==> src/rtl/dig_move_ctrl_pkg.sv <==
// Shared constants for the digger movement controller: grid geometry,
// tile codes, keypad direction codes and the controller state encoding.
package dig_move_ctrl_pkg;

   localparam int unsigned COLS  = 15;
   localparam int unsigned ROWS  = 10;
   localparam int unsigned CELLS = COLS * ROWS;
   localparam int unsigned AW    = 8;
   localparam int unsigned DW    = 4;
   localparam int unsigned KW    = 3;
   localparam int unsigned RCW   = 4;   // row / column index width
   localparam int unsigned SCW   = 8;   // scan counter width, holds 0..CELLS

   localparam logic [DW-1:0] TILE_TUNNEL    = 4'd0;
   localparam logic [DW-1:0] TILE_DIG_UP    = 4'd1;
   localparam logic [DW-1:0] TILE_DIG_DOWN  = 4'd2;
   localparam logic [DW-1:0] TILE_DIG_LEFT  = 4'd3;
   localparam logic [DW-1:0] TILE_DIG_RIGHT = 4'd4;
   localparam logic [DW-1:0] TILE_DIRT      = 4'd5;
   localparam logic [DW-1:0] TILE_EMERALD   = 4'd6;
   localparam logic [DW-1:0] TILE_ROCK      = 4'd7;

   // Direction key codes equal the matching digger tile codes.
   localparam logic [KW-1:0] KEY_NONE  = 3'd0;
   localparam logic [KW-1:0] KEY_UP    = 3'd1;
   localparam logic [KW-1:0] KEY_DOWN  = 3'd2;
   localparam logic [KW-1:0] KEY_LEFT  = 3'd3;
   localparam logic [KW-1:0] KEY_RIGHT = 3'd4;

   typedef enum logic [2:0] {
      ST_SCAN,
      ST_IDLE,
      ST_RD_TGT,
      ST_EVAL,
      ST_WR_OLD,
      ST_WR_NEW,
      ST_WR_TURN,
      ST_FAIL
   } state_t;

   function automatic logic key_is_move(input logic [KW-1:0] k);
      return (k >= KEY_UP) && (k <= KEY_RIGHT);
   endfunction

   function automatic logic tile_is_digger(input logic [DW-1:0] t);
      return (t >= TILE_DIG_UP) && (t <= TILE_DIG_RIGHT);
   endfunction

endpackage

==> src/rtl/dig_target_calc.sv <==
// Combinational neighbour calculation for a move request.
// Ports: row/col/digpos - current digger location; dir - direction key code;
//        target_c - neighbouring cell index; blocked_c - move would leave the grid.
module dig_target_calc
   import dig_move_ctrl_pkg::*;
(
   input  logic [RCW-1:0] row,
   input  logic [RCW-1:0] col,
   input  logic [AW-1:0]  digpos,
   input  logic [KW-1:0]  dir,
   output logic [AW-1:0]  target_c,
   output logic           blocked_c
);

   always_comb begin
      target_c  = digpos;
      blocked_c = 1'b1;
      case (dir)
         KEY_UP: begin
            blocked_c = (row == '0);
            target_c  = digpos - AW'(COLS);
         end
         KEY_DOWN: begin
            blocked_c = (row == RCW'(ROWS - 1));
            target_c  = digpos + AW'(COLS);
         end
         KEY_LEFT: begin
            blocked_c = (col == '0);
            target_c  = digpos - AW'(1);
         end
         KEY_RIGHT: begin
            blocked_c = (col == RCW'(COLS - 1));
            target_c  = digpos + AW'(1);
         end
         default: begin
            target_c  = digpos;
            blocked_c = 1'b1;
         end
      endcase
   end

endmodule

==> src/rtl/dig_move_ctrl.sv <==
// Digger movement controller: owns the tile RAM port for player moves.
// After reset it scans the grid for the digger, then performs
// read-check-write sequences for accepted move requests.
// Ports: test_clk/rst - clock and synchronous active-high reset;
//        key/move_tick - direction code and move strobe from the keypad;
//        vgaram_* - single-port tile RAM (read data one cycle after address);
//        digpos - digger cell; busy - scanning or moving;
//        no_digger - scan found no digger; emerald_cnt - saturating collect count.
module dig_move_ctrl
   import dig_move_ctrl_pkg::*;
(
   input  logic          test_clk,
   input  logic          rst,
   input  logic [KW-1:0] key,
   input  logic          move_tick,
   input  logic [DW-1:0] vgaram_douta,
   output logic          vgaram_we,
   output logic [AW-1:0] vgaram_addra,
   output logic [DW-1:0] vgaram_dina,
   output logic [AW-1:0] digpos,
   output logic          busy,
   output logic          no_digger,
   output logic [7:0]    emerald_cnt
);

   state_t          state;
   logic [RCW-1:0]  row, col;
   logic [KW-1:0]   dir;
   logic [AW-1:0]   target;
   logic            collect;
   logic [SCW-1:0]  scan_cnt;
   logic            found;
   logic [RCW-1:0]  scan_row, scan_col;
   logic [AW-1:0]   tc_target_c;
   logic            tc_blocked_c;
   logic            scan_hit_c;

   dig_target_calc u_target (
      .row       (row),
      .col       (col),
      .digpos    (digpos),
      .dir       (key),
      .target_c  (tc_target_c),
      .blocked_c (tc_blocked_c)
   );

   // Read data in SCAN belongs to address scan_cnt-1; nothing is valid at scan_cnt 0.
   assign scan_hit_c = (scan_cnt != '0) && tile_is_digger(vgaram_douta);

   // Controller FSM with registered RAM port and status outputs.
   always_ff @(posedge test_clk) begin
      if (rst) begin
         state        <= ST_SCAN;
         vgaram_we    <= 1'b0;
         vgaram_addra <= '0;
         vgaram_dina  <= '0;
         digpos       <= '0;
         busy         <= 1'b1;
         no_digger    <= 1'b0;
         emerald_cnt  <= '0;
         row          <= '0;
         col          <= '0;
         dir          <= KEY_NONE;
         target       <= '0;
         collect      <= 1'b0;
         scan_cnt     <= '0;
         found        <= 1'b0;
         scan_row     <= '0;
         scan_col     <= '0;
      end else begin
         vgaram_we <= 1'b0;
         case (state)
            ST_SCAN: begin
               if (scan_hit_c && !found) begin
                  found  <= 1'b1;
                  digpos <= AW'(scan_cnt - SCW'(1));
                  row    <= scan_row;
                  col    <= scan_col;
               end
               // scan_row/scan_col follow the address whose data is being checked.
               if (scan_cnt != '0) begin
                  if (scan_col == RCW'(COLS - 1)) begin
                     scan_col <= '0;
                     scan_row <= scan_row + RCW'(1);
                  end else begin
                     scan_col <= scan_col + RCW'(1);
                  end
               end
               if (scan_cnt == SCW'(CELLS)) begin
                  vgaram_addra <= '0;
                  busy         <= 1'b0;
                  if (found || scan_hit_c) begin
                     state <= ST_IDLE;
                  end else begin
                     state     <= ST_FAIL;
                     no_digger <= 1'b1;
                  end
               end else begin
                  scan_cnt     <= scan_cnt + SCW'(1);
                  vgaram_addra <= (scan_cnt == SCW'(CELLS - 1)) ? '0 : AW'(scan_cnt + SCW'(1));
               end
            end

            ST_IDLE: begin
               if (move_tick && key_is_move(key)) begin
                  dir  <= key;
                  busy <= 1'b1;
                  if (tc_blocked_c) begin
                     state        <= ST_WR_TURN;
                     vgaram_we    <= 1'b1;
                     vgaram_addra <= digpos;
                     vgaram_dina  <= DW'(key);
                  end else begin
                     state        <= ST_RD_TGT;
                     target       <= tc_target_c;
                     vgaram_addra <= tc_target_c;
                  end
               end
            end

            ST_RD_TGT: begin
               state <= ST_EVAL;
            end

            ST_EVAL: begin
               vgaram_we    <= 1'b1;
               vgaram_addra <= digpos;
               if (vgaram_douta == TILE_ROCK) begin
                  state       <= ST_WR_TURN;
                  vgaram_dina <= DW'(dir);
               end else begin
                  state       <= ST_WR_OLD;
                  vgaram_dina <= TILE_TUNNEL;
                  collect     <= (vgaram_douta == TILE_EMERALD);
               end
            end

            ST_WR_OLD: begin
               state        <= ST_WR_NEW;
               vgaram_we    <= 1'b1;
               vgaram_addra <= target;
               vgaram_dina  <= DW'(dir);
            end

            ST_WR_NEW: begin
               state   <= ST_IDLE;
               busy    <= 1'b0;
               digpos  <= target;
               collect <= 1'b0;
               case (dir)
                  KEY_UP:    row <= row - RCW'(1);
                  KEY_DOWN:  row <= row + RCW'(1);
                  KEY_LEFT:  col <= col - RCW'(1);
                  KEY_RIGHT: col <= col + RCW'(1);
                  default:   row <= row;
               endcase
               if (collect && (emerald_cnt != 8'hFF)) begin
                  emerald_cnt <= emerald_cnt + 8'd1;
               end
            end

            ST_WR_TURN: begin
               state <= ST_IDLE;
               busy  <= 1'b0;
            end

            ST_FAIL: begin
               busy <= 1'b0;
            end

            default: begin
               state <= ST_SCAN;
            end
         endcase
      end
   end

endmodule

==> config.mk <==
export PLATFORM = ihp-sg13g2
export DESIGN_NAME = dig_move_ctrl
export DESIGN_NICKNAME = d
export VERILOG_FILES = /design/src/rtl/dig_move_ctrl_pkg.sv /design/src/rtl/dig_target_calc.sv /design/src/rtl/dig_move_ctrl.sv
export SDC_FILE = /design/constraint.sdc
export NUM_CORES = 1
export LEC_CHECK = 0
export BUFFER_PORTS_ARGS = -buffer_cell sg13g2_buf_2
export CAP_MARGIN = 20
export CORE_MARGIN = 20
export CORE_UTILIZATION = 45
export CTS_CLUSTER_DIAMETER = 150
export DETAILED_ROUTE_END_ITERATION = 10
export SYNTH_ARGS = -nofsm -noshare
export SYNTH_HDL_FRONTEND = slang
export SYNTH_SLANG_ARGS = --single-unit
==> constraint.sdc <==
create_clock -name test_clk -period 1.9 [get_ports test_clk]
set_input_delay 0.38 -clock test_clk [delete_from_list [all_inputs] [get_ports test_clk]]
set_output_delay 0.38 -clock test_clk [all_outputs]
set_load 0.05 [all_outputs]
==> run_results.csv, run 1 <==
group,metric,value,unit
logic_synthesis,synth_xor_xnor_area_share,7.18,%
logic_synthesis,synth.distinct_cells,36,
timing,holdWs,286,ps
critical_path,critPathRequiredTime,2070,ps
grt,grt_usage,7.64,%
clock_tree,cts_setup_buffers,0,
finish,areaGrowthSynthToFinish,15.9,%
critical_path,end_kind,"flip-flop",
power,power.density,555,nW/um^2
logic_synthesis,synth_top_area_cell,"dfrbpq_1",
clock_tree,postCtsHoldBufs,0,
logic_synthesis,yosys.area_share.simple,28.5,%
finish,nets,721,
worst_hold_path,hold_path.class,"reg -> reg",
floorplan,start_util,46.0,%
floorplan,die_x,179,um
timing,finalSetupTns,0,ps
timing,rsz0062_at_grt,"no",
finish,diodes,0,
power,swShare,28.4,%
logic_synthesis,synth-seq-area-share,39.5,%
timing,drv_fanout,1,
route,vias,4369,
clock_tree,cts_tree,"done",
logic_synthesis,syn_inst,602,
clock_tree,htreeDepth,4,
route,drc_errors,0,
finish,layout-drive-gt1-share,8.62,%
clock_tree,cts_buffer_depth,2,
clock_tree,ctsResizeCount,0,
route,drt_wl_total,17600,um
critical_path,worstRegToRegCells,7,
status,violations,"max-fanout violations",
logic_synthesis,yosysTopAreaCellShare,39.5,%
critical_path,crit_fanout,8,
critical_path,cp_top_family,"simple AND/OR/NAND/NOR gates",
route,wire_per_inst,24.5,um
job,drv_cap,0,
route,ant_nets,0,
power,irDropWorstVdd,0.00864,V
finish,fillCellCount,1091,
logic_synthesis,synth_compound_area_share,13.7,%
status,status,"finished, violations left",
timing,hold_viol,0,
floorplan,dieArea,32000,um^2
logic_synthesis,yosysWarnings,1,
floorplan,n_tap_cell,0,
grt,antenna_found_initial,0,
power,p_leak,597,nW
floorplan,die_h,179,um
floorplan,io_pins,41,
logic_synthesis,syn_area,8690,um^2
power,power.switching,0.00159,W
critical_path,cp.buffers_inverters,1,
timing,fin_crit_sh,88.4,%
clock_tree,cts.sinks,70,
critical_path,critPathMaxStageDelay,340,ps
critical_path,cp_num_cells,7,
critical_path,crit_top_cell,"a21oi_1",
clock_tree,cts_inserted_buffers,17,
worst_hold_path,worstHoldPathCells,2,
timing,setup_viol,0,
critical_path,path_cells,"buf_1, nor2b_1, nand4_1, nand3b_1, nand3_1, a21oi_1, a21oi_1",
floorplan,num_rows,36,
power,seqPwrFrac,42.5,%
logic_synthesis,yosys-mux-area-fraction,2.71,%
timing,worst_slew_pin_slew,430,ps
power,p_int,0.00401,W
route,viasPerCell,6.08,
logic_synthesis,syn_avg_cell_area,14.4,um^2
place,gp_congestion,0.515,
route,drtPass1Iterations,4,
grt,grt_pass1_vias,4351,
logic_synthesis,synth_area_leaders,"dfrbpq_1 (39%), a21oi_1 (5.0%), nor2_1 (4.7%)",
power,pwr-share-clk,32.3,%
critical_path,cp_data_arrival_time,1850,ps
timing,min_period,1680,ps
grt,grt_pass1_wl,27400,um
place,numPortBuffers,39,
clock_tree,cts-root-buf,"buf_8",
route,first_iter_violations,188,
finish,layout_common_cells,"dfrbpq_1 (70), tiehi (70), nor2_1 (56), a21oi_1 (48), nand2_1 (46)",
grt,overflow,0,
timing,fmax,0.596,GHz
critical_path,critPathKind,"reg -> reg",
timing,drv_slew,0,
timing,skew,10.7,ps
timing,slew-limit-headroom,82.9,%
critical_path,slowest_stage,"nor2b_1",
critical_path,start_kind,"flip-flop",
clock_tree,worstSkewPairLatency,300,ps
logic_synthesis,synth_comb_area_leader,"simple AND/OR/NAND/NOR gates",
grt,grt_max_degree,17,
clock_tree,path_clk_slew,30,ps
place,dp_hpwl,13900,um
logic_synthesis,yosys_register_bits,70,
power,power_frac_comb,25.1,%
floorplan,core,18900,um^2
-- worst reg2reg max path: cells and delay by family (launching register included) --
family	cells	stage delay, ps
and+or+nand+nor	4	900
buffers and inverters	1	160
AOI/OAI and AO/OA	2	240
DFF	1	260
-- power by group through the flow --
stage / combinational (W) / clock [W] / sequential, W
after CTS: 0.00140 / 0.00185 / 0.00238
after global routing: 0.00154 / 0.00190 / 0.00240
after global placement: 0.00138 / 0 / 0.00240
after detailed placement: 0.00139 / 0 / 0.00240
after floorplan: 0.000957 / 0 / 0.00250
final: 0.00141 / 0.00181 / 0.00238
-- Yosys cell counts (all sizes together) --
| library cell | count |
|---|---|
| or2 | 8 |
| and3 | 15 |
| xnor2 | 23 |
| mux2 | 13 |
| and4 | 3 |
| dfrbpq | 70 |
| a221oi | 14 |
| xor2 | 20 |
| a21o | 3 |
| a21oi | 48 |
| o21ai | 35 |
| or4 | 3 |
| nor4 | 5 |
| a22oi | 18 |
| nand3 | 27 |
| nor2b | 9 |
| nor3 | 31 |
| tielo | 1 |
| nand2 | 46 |
| or3 | 6 |
| tiehi | 1 |
| buf | 63 |
| nand3b | 11 |
| nor2 | 57 |
| nand2b | 10 |
| and2 | 21 |
| inv | 23 |
| nand4 | 18 |
-- final cells by class --
type	instances	area [um^2]	area share, %
multi-input cells	444	4530	44.9
flip-flops and latches	70	3430	34.0
clock buffers	17	749	7.43
repair buffers	84	680	6.75
tie cells	71	515	5.11
inverters	23	125	1.24
clock inverters	10	54.4	0.540
-- routing by layer --
| layer | wire length (um) | track usage, % | up-vias |
|---|---|---|---|
| Metal5 | 14 | 0 | - |
| Metal4 | 938 | 0.300 | 2 |
| Metal3 | 8510 | 13.4 | 130 |
| Metal2 | 8130 | 17.3 | 1954 |
| Metal1 | - | - | 2283 |
-- flip-flops by register name, summed over array words and instances, names as in the netlist --
| name | cells |
|---|---|
| state | 3 |
| dir | 3 |
| digpos | 8 |
| row | 4 |
| collect | 1 |
| scan_row | 4 |
| no_digger | 1 |
| found | 1 |
| scan_col | 4 |
| busy | 1 |
| scan_cnt | 8 |
| vgaram_we | 1 |
| target | 8 |
| emerald_cnt | 8 |
| vgaram_addra | 8 |
| col | 4 |
| vgaram_dina | 3 |
-- through the flow --
stage	total power (W)	cell area, um^2	cells	setup WS, ps	utilization (%)
2_1_floorplan	0.00346	9190	671	360	-
5_1_grt	0.00584	10100	719	98.4	53.4
4_1_cts	0.00563	10100	719	256	53.4
3_3_place_gp	0.00378	9280	692	237	49.1
6_report	0.00560	10100	719	221	53.4
3_5_place_dp	0.00379	9280	692	179	49.1
-- path summary, 6_finish.rpt --
kind,from,to,slack [ps]
setup / recovery,state[0],vgaram_addra[4],220
hold / removal,no_digger,no_digger,290
setup reg to reg,state[0],vgaram_addra[4],220
hold reg to reg,no_digger,no_digger,290
-- cells by family (layout without fill, tap and decap cells) --
kind of cell    Yosys count  in the layout
buf+inv                  86            134
flops                    70             70
mux                      13             13
compound gates          118            118
xor+xnor                 43             43
simple gates            270            270
other cells               2             71
Power figures use the tool's default switching activity.
==> inputs of run 2 (changes only) <==
- PLACE_DENSITY: default -> 0.66
- clock period: 1.9 -> 1.4 ns (I/O delays scaled with it)
==> run 2 against run 1 <==
Effect of this change: the flow still finishes with violations (max-fanout violations); first-iteration DRC count rose by 21%; non-clock buffer count rose by 67; hold slack got worse by 21 ps; sequential share of layout area fell by 2.0 points; sequential power rose by 35%; count of clock-buffer cells in the layout did not move; register-to-register slack got worse by 160 ps.
==> run_results.csv, run 2 (synthesis gave the netlist of run 1 again) <==
group,metric,value,unit
status,status,"finished, violations left",
status,violations,"max-fanout violations",
critical_path,critPathMaxStageDelay,240,ps
clock_tree,worstSkewPairLatency,310,ps
route,viasPerCell,5.88,
grt,grt_pass1_vias,4613,
critical_path,critPathKind,"reg -> reg",
route,vias,4625,
timing,slew-limit-headroom,89.6,%
place,gp_congestion,0.573,
floorplan,die_x,179,um
timing,drv_slew,0,
timing,fmax,0.746,GHz
timing,drv_fanout,1,
timing,fin_crit_sh,95.8,%
floorplan,dieArea,32000,um^2
route,ant_nets,0,
critical_path,crit_fanout,6,
timing,skew,23.5,ps
timing,worst_slew_pin_slew,261,ps
clock_tree,cts-root-buf,"buf_8",
critical_path,start_kind,"flip-flop",
grt,grt_pass1_wl,29000,um
place,dpl_worst_slack,-140,ps
floorplan,num_rows,36,
finish,fin_cells,786,
floorplan,core,18900,um^2
finish,layout-drive-gt1-share,11.6,%
power,irDropWorstVdd,0.00762,V
critical_path,crit_top_cell,"a21oi_1",
clock_tree,path_clk_slew,30,ps
clock_tree,cts_buffer_depth,2,
timing,fin_ws,58.7,ps
grt,grt_usage,7.98,%
finish,diodes,0,
timing,rsz0062_at_grt,"no",
finish,nets,788,
timing,setup_viol,0,
power,total_power,0.00792,W
place,numPortBuffers,39,
grt,antenna_found_initial,0,
timing,holdWs,264,ps
place,dp.cells,751,
critical_path,critPathRequiredTime,1590,ps
finish,layout_common_cells,"buf_1 (93), tiehi (70), dfrbpq_1 (68), nor2_1 (54), buf_2 (52)",
clock_tree,cts_inserted_buffers,17,
floorplan,die_h,179,um
critical_path,path_cells,"buf_1, nor2_2, buf_2, a21oi_1, nand3b_1, and3_1, a21o_1, a21oi_1",
power,power.density,738,nW/um^2
grt,overflow,0,
finish,final_common_cell,"buf_1",
route,first_iter_violations,227,
power,p_leak,565,nW
route,drt_wl_total,18300,um
route,drtPass1Iterations,5,
route,drc_errors,0,
route,wire_per_inst,23.3,um
clock_tree,htreeDepth,4,
floorplan,start_util,46.0,%
clock_tree,cts.sinks,70,
clock_tree,postCtsHoldBufs,0,
timing,hold_viol,0,
grt,grt_max_degree,17,
finish,areaGrowthSynthToFinish,23.4,%
clock_tree,cts_tree,"done",
timing,min_period,1340,ps
floorplan,n_tap_cell,0,
worst_hold_path,hold_path.class,"in -> reg",
place,dp_hpwl,14600,um
critical_path,cp_data_arrival_time,1530,ps
floorplan,io_pins,41,
job,drv_cap,0,
critical_path,slowest_stage,"a21oi_1",
critical_path,end_kind,"flip-flop",
run 2: repair_timing:
item | 4_1_cts | 5_1_grt
gates resized for setup | 2 | 13
pin swaps | 0 | 9
setup endpoints to repair | 2 | 25
endpoints found under the hold margin | 0 | 0
setup buffers | 0 | 8
run 2: where the power goes:
part | switching [W] | total [W] | internal (W)
registers | 0.000154 | 0.00321 | 0.00306
clock network | 0.000731 | 0.00246 | 0.00173
logic | 0.00139 | 0.00224 | 0.000853
run 2: layout make-up:
type / instances / area [um^2]
repair buffers: 151 / 1270
clock inverters: 10 / 54.4
tie cells: 71 / 515
flip-flops and latches: 70 / 3430
inverters: 23 / 125
fillers: 1072 / 8150
clock buffers: 17 / 749
multi-input cells: 444 / 4580
run 2: worst max-delay path: cells and delay by family (launching register included):
family / cells / cell delay [ps]
AND/OR/NAND/NOR: 3 / 380
buffers and inverters: 2 / 240
flip-flops: 1 / 200
AO/OA/AOI/OAI: 3 / 430
run 2: metrics by stage:
| step | TNS, ps | utilization [%] | instance area [um^2] |
|---|---|---|---|
| 6_report | 0 | 56.8 | 10700 |
| 3_5_place_dp | -1320 | 51.8 | 9770 |
| 5_1_grt | 0 | 56.8 | 10700 |
| 4_1_cts | 0 | 56.1 | 10600 |
| 3_3_place_gp | -365 | 51.8 | 9770 |
| 2_1_floorplan | -80.4 | - | 9220 |
run 2: final timing paths:
path / startpoint / endpoint / slack [ps] / depth (start not counted)
setup / recovery: state[1] / vgaram_addra[0] / 60 / 8
hold / removal: key[1] / dir[1] / 260 / 4
setup reg to reg: state[1] / vgaram_addra[0] / 60 / 8
hold reg to reg: no_digger / no_digger / 290 / 2
run 2: layer usage:
metal / wire length, um / global-route usage [%] / part of all wire [%]
Metal3: 8640 / 13.4 / 47
Metal2: 9020 / 18.8 / 49
Metal5: 0 / 0 / 0
Metal4: 637 / 0.272 / 3.5
==> inputs of run 3 (changes only) <==
- CTS_CLUSTER_SIZE: default -> 4
- PLACE_DENSITY: 0.66 -> default
- clock period: 1.4 -> 1.47 ns (I/O delays scaled with it)
==> run 3 against run 2 <==
Effect of this change: the flow still finishes with violations (max-fanout violations); clock skew fell by 14 ps; critical endpoint is now vgaram_addra[7]; maximum frequency is 5.4% lower; global-route usage decreased by 0.15 points; power decreased by 6.9%; count of clock-buffer cells in the layout did not move; highest routed layer unchanged; final cell count shrank 3.9%.
==> run_results.csv, run 3 (synthesis gave the netlist of run 1 again) <==
group,metric,value,unit
power,power.density,707,nW/um^2
clock_tree,path_clk_slew,30,ps
route,ant_nets,0,
timing,drv_slew,0,
critical_path,path_cells,"nor2_1, buf_2, a21oi_1, nand2_1, o21ai_1, a21oi_1, a221oi_1",
critical_path,crit_top_cell,"a21oi_1",
finish,nets,757,
critical_path,rr_startpoint,"state[1]",
finish,fin_util,55.2,%
place,numPortBuffers,39,
job,drv_cap,0,
grt,antenna_found_initial,0,
timing,holdWs,230,ps
route,drt_wl_total,17900,um
finish,layout_common_cells,"dfrbpq_1 (70), tiehi (70), buf_1 (66), nor2_1 (56), buf_2 (52)",
floorplan,start_util,46.0,%
worst_hold_path,hold_path.class,"in -> reg",
critical_path,start_kind,"flip-flop",
clock_tree,cts_inserted_buffers,17,
grt,grt_pass1_wl,28200,um
critical_path,regToRegSetupSlack,50,ps
critical_path,critPathRequiredTime,1620,ps
clock_tree,cts_tree,"done",
grt,overflow,0,
status,status,"finished, violations left",
route,first_iter_violations,284,
clock_tree,worstSkewPairLatency,300,ps
timing,skew,9.64,ps
critical_path,cp_data_arrival_time,1570,ps
clock_tree,cts-root-buf,"buf_8",
critical_path,worstRegToRegCells,7,
floorplan,core,18900,um^2
grt,grt_pass1_vias,4460,
power,total_power,0.00737,W
timing,setup_viol,0,
timing,worst_slew_pin_slew,277,ps
timing,hold_viol,0,
floorplan,n_tap_cell,0,
floorplan,num_rows,36,
clock_tree,cts.sinks,70,
critical_path,cp.buffers_inverters,1,
finish,fin_cells,755,
clock_tree,htreeDepth,4,
place,gp_congestion,0.544,
floorplan,dieArea,32000,um^2
clock_tree,postCtsHoldBufs,0,
floorplan,io_pins,41,
timing,min_period,1420,ps
route,drtPass1Iterations,4,
floorplan,die_x,179,um
place,dp_hpwl,14200,um
critical_path,critPathKind,"reg -> reg",
grt,grt_max_degree,17,
critical_path,crit_fanout,7,
timing,slew-limit-headroom,89.0,%
route,drc_errors,0,
critical_path,end_kind,"flip-flop",
status,violations,"max-fanout violations",
grt,grt_usage,7.82,%
worst_hold_path,hold_path_startpoint,"key[1]",
worst_hold_path,worstHoldPathCells,3,
power,p_leak,573,nW
route,viasPerCell,5.91,
critical_path,r2r-end,"vgaram_addra[7]",
finish,diodes,0,
finish,layout-drive-gt1-share,10.5,%
place,dp.cells,727,
critical_path,cp_top_family,"compound AO/OA/AOI/OAI gates",
route,wire_per_inst,23.7,um
finish,areaGrowthSynthToFinish,19.8,%
route,vias,4459,
timing,drv_fanout,1,
worst_hold_path,hold_end,"dir[1]",
floorplan,die_h,179,um
power,irDropWorstVdd,0.0161,V
timing,fin_crit_sh,96.5,%
critical_path,critPathMaxStageDelay,250,ps
critical_path,slowest_stage,"dfrbpq_1",
timing,fmax,0.705,GHz
critical_path,cp_num_cells,7,
clock_tree,cts_buffer_depth,2,
## run 3: area by class of cell
type,count,area (um^2)
Fill cell,1104,8460
Multi-Input combinational cell,444,4540
Sequential cell,70,3430
Timing Repair Buffer,120,998
Clock buffer,17,749
Tie cell,71,515
Inverter,23,125
Clock inverter,10,54.4
## run 3: worst max path at each step
stage	from	endpoint	slack, ps
after floorplan	key[2]	target[4]	20
after global placement	key[1]	vgaram_addra[2]	-7
after detailed placement	key[1]	vgaram_addra[7]	-20
after CTS	scan_cnt[0]	state[2]	60
after global routing	scan_cnt[0]	state[2]	-10
final	state[1]	vgaram_addra[7]	50
## run 3: timing repair
action                     4_1_cts  5_1_grt
resized for setup                0        3
setup endpoints to repair        0        7
setup buffers                    0        1
## run 3: metal layers
layer / vias to the layer above / track usage, % / routed length [um]
Metal1: 2365 / - / -
Metal5: - / 0 / 0
Metal3: 106 / 13.7 / 8760
Metal2: 1988 / 18.0 / 8500
Metal4: 0 / 0 / 611
## run 3: worst register-to-register path: stages (launching register included)
cell	delay, ps
dfrbpq_1	250
nor2_1	130
buf_2	130
a21oi_1	240
nand2_1	100
o21ai_1	200
a21oi_1	70
a221oi_1	150
## run 3: power by group
part           switching (W)  internal, W  total (W)
combinational        0.00126     0.000699    0.00196
sequential          0.000151      0.00291    0.00306
clock               0.000700      0.00165    0.00235
total                0.00211      0.00526    0.00737
## run 3: metrics by stage
| step | setup TNS, ps | setup slack [ps] | instance area (um^2) |
|---|---|---|---|
| after global placement | -7.42 | -7.42 | 9580 |
| after detailed placement | -22.1 | -22.1 | 9580 |
| final | 0 | 51.4 | 10400 |
| after global routing | -14.9 | -14.4 | 10400 |
| after floorplan | 0 | 16.2 | 9190 |
| after CTS | 0 | 63.9 | 10400 |
